$ cat src/rtl/boot_select.sv
// boot_select: conditions the raw user button and picks the warmboot slot.
//
// Sequence after reset: IDLE (1 cycle) -> SETTLE (SETTLE_CYCLES cycles,
// requests accepted) -> ARM (ARM_CYCLES cycles, S lines stable) -> FIRE
// (BOOT high, terminal until rst).
//
// Ports:
//   pin_clk        system clock
//   rst            synchronous reset, active-high
//   pin_button_up  raw asynchronous button, 0 = pressed
//   req_valid      software warmboot request
//   req_image      requested slot (0..3)
//   req_ready      high throughout SETTLE; handshake = req_valid & req_ready
//   btn_pressed    debounced button, active-high
//   boot_image     latched slot choice (1 = DFU, 2 = user app)
//   warmboot_s1/s0 SB_WARMBOOT slot select
//   warmboot_boot  SB_WARMBOOT BOOT strobe
module boot_select #(
  parameter int SYNC_STAGES     = 2,
  parameter int DEBOUNCE_CYCLES = 16,
  parameter int SETTLE_CYCLES   = 255,
  parameter int ARM_CYCLES      = 4
) (
  input  logic       pin_clk,
  input  logic       rst,
  input  logic       pin_button_up,
  input  logic       req_valid,
  input  logic [1:0] req_image,
  output logic       req_ready,
  output logic       btn_pressed,
  output logic [1:0] boot_image,
  output logic       warmboot_s1,
  output logic       warmboot_s0,
  output logic       warmboot_boot
);

  localparam int DW = $clog2(DEBOUNCE_CYCLES + 1);
  localparam int SW = $clog2(SETTLE_CYCLES + 1);
  localparam int AW = $clog2(ARM_CYCLES + 1);

  localparam logic [DW-1:0] DEB_LAST    = DW'(DEBOUNCE_CYCLES - 1);
  localparam logic [SW-1:0] SETTLE_LAST = SW'(SETTLE_CYCLES - 1);
  localparam logic [AW-1:0] ARM_LAST    = AW'(ARM_CYCLES - 1);

  typedef enum logic [1:0] {
    IDLE   = 2'd0,
    SETTLE = 2'd1,
    ARM    = 2'd2,
    FIRE   = 2'd3
  } state_t;

  logic [SYNC_STAGES-1:0] r_sync;
  logic                   r_deb;
  logic [DW-1:0]          r_deb_cnt;
  state_t                 r_state;
  logic [SW-1:0]          r_settle_cnt;
  logic [AW-1:0]          r_arm_cnt;
  logic                   r_req_ready;
  logic [1:0]             r_boot_image;
  logic                   r_s1;
  logic                   r_s0;
  logic                   r_boot;

  logic       w_sync_lvl;
  logic [1:0] w_btn_img;

  assign w_sync_lvl = r_sync[SYNC_STAGES-1];
  // Held button at decision time selects the DFU bootloader.
  assign w_btn_img  = r_deb ? 2'b10 : 2'b01;

  // Synchroniser and debouncer run regardless of FSM state. Released (1)
  // is the idle level so reset does not fake a press.
  always_ff @(posedge pin_clk) begin
    if (rst) begin
      r_sync    <= '1;
      r_deb     <= 1'b1;
      r_deb_cnt <= '0;
    end else begin
      r_sync <= {r_sync[SYNC_STAGES-2:0], pin_button_up};
      if (w_sync_lvl == r_deb) begin
        r_deb_cnt <= '0;
      end else if (r_deb_cnt == DEB_LAST) begin
        // Level has differed for DEBOUNCE_CYCLES cycles in a row: accept it.
        r_deb     <= w_sync_lvl;
        r_deb_cnt <= '0;
      end else begin
        r_deb_cnt <= r_deb_cnt + 1'b1;
      end
    end
  end

  always_ff @(posedge pin_clk) begin
    if (rst) begin
      r_state      <= IDLE;
      r_settle_cnt <= '0;
      r_arm_cnt    <= '0;
      r_req_ready  <= 1'b0;
      r_boot_image <= 2'b00;
      r_s1         <= 1'b0;
      r_s0         <= 1'b0;
      r_boot       <= 1'b0;
    end else begin
      case (r_state)
        IDLE: begin
          r_state      <= SETTLE;
          r_settle_cnt <= '0;
          r_req_ready  <= 1'b1;
        end
        SETTLE: begin
          // A request beats the button, even in the final settle cycle.
          if (req_valid) begin
            r_boot_image <= req_image;
            r_s1         <= req_image[1];
            r_s0         <= req_image[0];
            r_req_ready  <= 1'b0;
            r_arm_cnt    <= '0;
            r_state      <= ARM;
          end else if (r_settle_cnt == SETTLE_LAST) begin
            r_boot_image <= w_btn_img;
            r_s1         <= w_btn_img[1];
            r_s0         <= w_btn_img[0];
            r_req_ready  <= 1'b0;
            r_arm_cnt    <= '0;
            r_state      <= ARM;
          end else begin
            r_settle_cnt <= r_settle_cnt + 1'b1;
          end
        end
        ARM: begin
          // S lines are already registered; BOOT rises only after they have
          // been stable for ARM_CYCLES cycles.
          if (r_arm_cnt == ARM_LAST) begin
            r_boot  <= 1'b1;
            r_state <= FIRE;
          end else begin
            r_arm_cnt <= r_arm_cnt + 1'b1;
          end
        end
        FIRE: begin
          r_state <= FIRE;
        end
        default: begin
          r_state <= IDLE;
        end
      endcase
    end
  end

  assign req_ready     = r_req_ready;
  assign btn_pressed   = ~r_deb;
  assign boot_image    = r_boot_image;
  assign warmboot_s1   = r_s1;
  assign warmboot_s0   = r_s0;
  assign warmboot_boot = r_boot;

endmodule
$ cat config.mk
export PLATFORM = ihp-sg13g2
export DESIGN_NAME = boot_select
export DESIGN_NICKNAME = d
export VERILOG_FILES = /design/src/rtl/boot_select.sv
export SDC_FILE = /design/constraint.sdc
export NUM_CORES = 1
export LEC_CHECK = 0
export BUFFER_PORTS_ARGS = -buffer_cell sg13g2_buf_1
export CAP_MARGIN = 40
export CORE_AREA = 22 22 85 88
export CTS_BUF_LIST = sg13g2_buf_2 sg13g2_buf_4 sg13g2_buf_8
export DETAILED_ROUTE_END_ITERATION = 8
export DIE_AREA = 0 0 107 110
export PLACE_DENSITY = 0.91
export SYNTH_ARGS = -nofsm -noshare
export SYNTH_HDL_FRONTEND = slang
export SYNTH_SLANG_ARGS = --single-unit
$ cat constraint.sdc
create_clock -name pin_clk -period 2.7 [get_ports pin_clk]
set_input_delay 0.54 -clock pin_clk [delete_from_list [all_inputs] [get_ports pin_clk]]
set_output_delay 0.54 -clock pin_clk [all_outputs]
set_load 0.01 [all_outputs]
==> results.cfg, run 1 <==
[global_routing]
grt_pass1_wl_um = 6040
grt_pass1_vias = 992
gr-total-overflow = 0
antenna_found_initial = 0
grt_start_max_net_pins = 9
track_usage = 0.04717

[clock_tree]
cts.root.buffer_cell = buf_2
postCtsSetupBuffers = 0
cts_hold_buf = 0
cts_buffers = 5
tritoncts = built
clockBufferDepth = 2
clk_pin_slew_worst_paths_ns = 0.07
htreeDepth = 2
clkLatencyLatePin_ns = 0.21
cts_resized = 0
cts_sinks = 25

[timing]
slew_headroom = 0.9180
finalMaxSlewViolations = 0
hold_viol_final = 0
fin_crit_sh = 0.4517
finalSetupTns_ns = 0
whs_ns = 0.3007
drv_fanout = 0
timing.fmax_ghz = 0.8200
finalSetupViolCount = 0
worst_slew_pin_slew_ns = 0.2056
rsz0062_at_grt = false
post-route-min-period_ns = 1.220
skew_ns = 0.006009

[logic_synthesis]
synth_area_leaders = dfrbpq_1, nor2_1, a21oi_1, nand2_1, nand3_1
yosys-top-cells-count = dfrbpq_1, nor2_1, a21oi_1, nand2_1, inv_1
synth_cell_types = 29
syn_area_sq_um = 2313
synthCells = 139
netlist.area_leader.share = 0.5294
yosysSeqAreaShare = 0.5294
yosys_warnings = 1
synth.most_common_cell = dfrbpq_1
synth_largest_area_cell = dfrbpq_1
synth_ff_type = dfrbpq_1
avgSynthCellArea_sq_um = 16.64
ys_ff_latch = 25

[floorplan]
die_w_um = 107
nWellTaps = 0
fp.dieArea_sq_um = 11770
start_util = 0.5725
die_y_um = 110
core_area_sq_um = 4041
rows = 17
pin_count = 13

[power]
ir_drop_v = 0.002035
leakagePower_nw = 96.32
powerDensity_nw_per_um2 = 254.7
power_uw = 663.2

[worst_setup_path]
path_max_fanout = 7
cp.arrival_ns = 1.29
cp-start-kind = input port
end_kind = flop
crit_type = in -> reg
required_ns = 2.77

[hold_path]
hold_path_class = reg -> reg

[outcome]
status = complete, no violations

[placed_design]
dp_hpwl_um = 2842
io_buffers = 12
gp_congestion = 0.4740

[detailed_routing]
first_iter_violations = 71
wire_per_inst_um = 19.85
vias = 1034
viasPerCell = 5.713
drt_wl_total_um = 3592
drc = 0
firstDrtPassIters = 4
drtAntennaViolNets = 0

[layout]
drive_above_1_share = 0.03867
syn2layout_area_growth_pct = 12.55
multiInputGateArea_sq_um = 970.7
n_fill_cell = 221
nets = 186
final_core_util = 0.6444
diodes = 0
seq_area_sq_um = 1225

[job]
cap_viol_max_count = 0
==> metal layers <==
layer,up-vias,wire [um],track usage,part of all wire
Metal1,548,-,-,-
Metal2,451,2156,0.1377,0.60
Metal3,35,1284,0.05892,0.36
Metal4,0,151,0.001225,0.042
Metal5,-,0,0,0
==> per-stage QoR <==
step                      setup WS [ns]  area, sq um  instances
after floorplan                   1.480         2488        163
after global placement            1.326         2542        173
after detailed placement          1.280         2542        173
after CTS                         1.500         2604        181
after global routing              1.432         2604        181
final                             1.480         2604        181
==> registers in the layout, summed over array words and instances, names as in the netlist <==
signal / flops
boot_image: 2
r_arm_cnt: 3
r_deb: 1
r_deb_cnt: 5
r_settle_cnt: 8
r_state: 2
r_sync: 2
req_ready: 1
warmboot_boot: 1
==> critical path, cell delays in order <==
cell,delay (ns)
buf_1,0.08
buf_1,0.13
and2_1,0.11
nor3_1,0.17
nand3_1,0.12
a221oi_1,0.14
==> cell type report <==
class / count / share of cell area
clock inverter: 3 / 0.006272
clock buffer: 5 / 0.01742
multi-input combinational: 98 / 0.3728
tie: 25 / 0.06969
inverter: 9 / 0.01882
timing repair buffer: 16 / 0.04460
sequential: 25 / 0.4704
==> placed cells by master, fill, tap and decap left out, types with 3 or more instances in the layout <==
cell	synthesis	final
buf_2	1	5
or2_1	4	4
nor2b_1	4	4
nor2_1	15	15
or3_1	3	3
dfrbpq_1	25	25
nand2b_1	3	3
inv_1	9	12
nand4_1	4	4
o21ai_1	5	5
xor2_1	3	3
nor3_1	8	8
buf_1	4	16
xnor2_1	3	3
nand3_1	8	8
mux2_1	3	3
a21oi_1	11	11
nand2_1	10	10
tiehi	1	25
==> where the power goes <==
part / internal, mW / switching [mW]
logic: 0.0141 / 0.0236
clock network: 0.0406 / 0.0782
registers: 0.501 / 0.00544
total: 0.556 / 0.107
==> cell families after synthesis <==
logic type	count (synthesis)	synth area share
compound gates	20	0.08627
mux	3	0.02353
flops	25	0.5294
buf+inv	15	0.04784
other cells	1	0.003137
simple gates	69	0.2722
xor+xnor	6	0.03765
==> final timing paths <==
kind,from,end,slack (ns),cells past startpoint
min,warmboot_boot,warmboot_boot,0.30,2
max reg2reg,r_settle_cnt[4],boot_image[1],1.54,4
min reg2reg,warmboot_boot,warmboot_boot,0.30,2
max,req_valid,r_settle_cnt[6],1.48,6
Note: power is estimated with default switching activity, not from simulation.
==> run 2: changes to the inputs <==
- CORE_AREA: 22 22 85 88 -> default
- CORE_MARGIN: default -> 22
- CORE_UTILIZATION: default -> 59
- DIE_AREA: 0 0 107 110 -> default
- clock period: 2.7 -> 1.2 ns (I/O delays scaled with it)
==> run 2 against run 1 <==
- design area up 1.4%
- largest power group unchanged
- hold slack got worse by 0.10 ns
- core utilization is 5.5 points higher
- combinational power rose by 130%
- sequential share of layout area decreased by 0.65 points
- sequential power up 120%
- clock skew barely moved
- first-iteration DRC count fell by 11%
- setup slack worse by 1.3 ns
- critical path depth decreased by 2
- highest routed layer unchanged
- global-route usage rose by 0.55 points
==> results.cfg, run 2 (synthesis gave the netlist of run 1 again) <==
[outcome]
status = complete, no violations

[timing]
finalMaxSlewViolations = 0
finalSetupViolCount = 0
slew_headroom = 0.9190
skew_ns = 0.006323
timing.fmax_ghz = 0.9431
fin_crit_sh = 0.8836
post-route-min-period_ns = 1.060
hold_viol_final = 0
finalSetupTns_ns = 0
rsz0062_at_grt = false
drv_fanout = 0
worst_slew_pin_slew_ns = 0.2031

[power]
netSwitchingFraction = 0.1601
clockPowerShare = 0.176
powerDensity_nw_per_um2 = 564.8
pwr-share-comb = 0.059
power_frac_seq = 0.765
power_mw = 1.491
leakagePower_nw = 78.27
ir_drop_v = 0.003398
netSwitchingPower_uw = 238.7
intPower_mw = 1.252

[layout]
diodes = 0
syn2layout_area_growth_pct = 14.12
largest-register = r_settle_cnt
fin_area_sq_um = 2640
largest_register_ffs = 8
drive_above_1_share = 0.03763
n_fill_cell = 184
stdcell_count = 186
top_regs = r_settle_cnt (8), r_deb_cnt (5), r_arm_cnt (3)
final_cell_mix = dfrbpq_1, tiehi, buf_1, nor2_1, inv_1
nets = 191

[worst_setup_path]
end_kind = flop
cp.arrival_ns = 1.15
required_ns = 1.29
regToRegStartpoint = r_settle_cnt[5]
cp-start-kind = flop
rr_endpoint = boot_image[0]
path_max_fanout = 5
ff2ff_setup_slack_ns = 0.14
crit_type = reg -> reg
startpoint = r_settle_cnt[5]
ff2ff_path_depth = 4
worstSetupEndpoint = boot_image[0]

[floorplan]
nWellTaps = 0
fp.dieArea_sq_um = 11370
rows = 16
core_area_sq_um = 3774
pin_count = 13
start_util = 0.6130
die_y_um = 106.6
die_w_um = 106.6

[clock_tree]
cts_hold_buf = 0
htreeDepth = 2
tritoncts = built
cts.root.buffer_cell = buf_2
cts_resized = 0
clkLatencyLatePin_ns = 0.20
postCtsSetupBuffers = 0
cts_buffers = 5
clockBufferDepth = 2
clk_pin_slew_worst_paths_ns = 0.07
cts_sinks = 25

[global_routing]
grt_pass1_wl_um = 6444
gr-total-overflow = 0
antenna_found_initial = 0
grt_pass1_vias = 1064
grt_start_max_net_pins = 9
track_usage = 0.05264

[placed_design]
dp_cells = 178
io_buffers = 12
gp_congestion = 0.5392
dp_hpwl_um = 3052
dpl_cell_area_sq_um = 2578

[job]
cap_viol_max_count = 0

[detailed_routing]
drtAntennaViolNets = 0
drc = 0
viasPerCell = 5.495
wire_per_inst_um = 20.12
drt_wl_total_um = 3742
vias = 1022
firstDrtPassIters = 4
first_iter_violations = 63

[hold_path]
hold_path_class = in -> reg
holdPathStages = 2
run 2: changes by cell type in the layout (fill, tap and decap cells not counted), sizes merged:
cell / previous run / this run
buf: 21 / 26
run 2: how the worst min path moves through the flow:
stage | from | end | slack [ns]
6_report | pin_button_up | r_sync[0] | 0.20
5_1_grt | pin_button_up | r_sync[0] | 0.19
4_1_cts | pin_button_up | r_sync[0] | 0.20
3_5_place_dp | r_deb_cnt[4] | r_deb_cnt[4] | 0.28
3_3_place_gp | r_sync[0] | r_sync[1] | 0.27
2_1_floorplan | r_deb_cnt[4] | r_deb_cnt[4] | 0.26
run 2: stage by stage:
step | hold WS [ns] | setup slack [ns] | util
floorplan | 0.2593 | 0.1975 | -
global placement | 0.2685 | 0.1682 | 0.6832
detailed placement | 0.2805 | 0.1514 | 0.6832
global route | 0.1894 | 0.07902 | 0.6995
CTS | 0.1985 | 0.1313 | 0.6995
finish | 0.2005 | 0.1397 | 0.6995
run 2: cell type report:
class	instances	area [sq um]	area share
repair buffers	21	152.4	0.05773
multi-input cells	98	970.7	0.3677
flip-flops and latches	25	1225	0.4639
clock buffers	5	45.36	0.01718
tie cells	25	181.4	0.06873
clock inverters	3	16.33	0.006186
inverters	9	48.99	0.01856
run 2: critical path, stage by stage, from the launching register on:
cell and delay, ns:
dfrbpq_1 0.25, nand4_1 0.13, or4_1 0.23, a21oi_2 0.16
mux2_1 0.20
run 2: per-layer routing:
metal / track usage / part of all wire / wire length, um / up-vias
Metal4: 0.001783 / 0.040 / 150 / 0
Metal2: 0.1511 / 0.58 / 2172 / 438
Metal3: 0.06949 / 0.38 / 1418 / 24
Metal1: - / - / - / 560
Metal5: 0 / 0 / 0 / -
run 2: power groups by stage:
stage | logic, mW | clock network [mW] | registers, mW
2_1_floorplan | 0.0652 | 0 | 1.16
3_3_place_gp | 0.0827 | 0 | 1.16
3_5_place_dp | 0.0863 | 0 | 1.16
4_1_cts | 0.0864 | 0.269 | 1.14
5_1_grt | 0.101 | 0.296 | 1.14
6_report | 0.0882 | 0.262 | 1.14
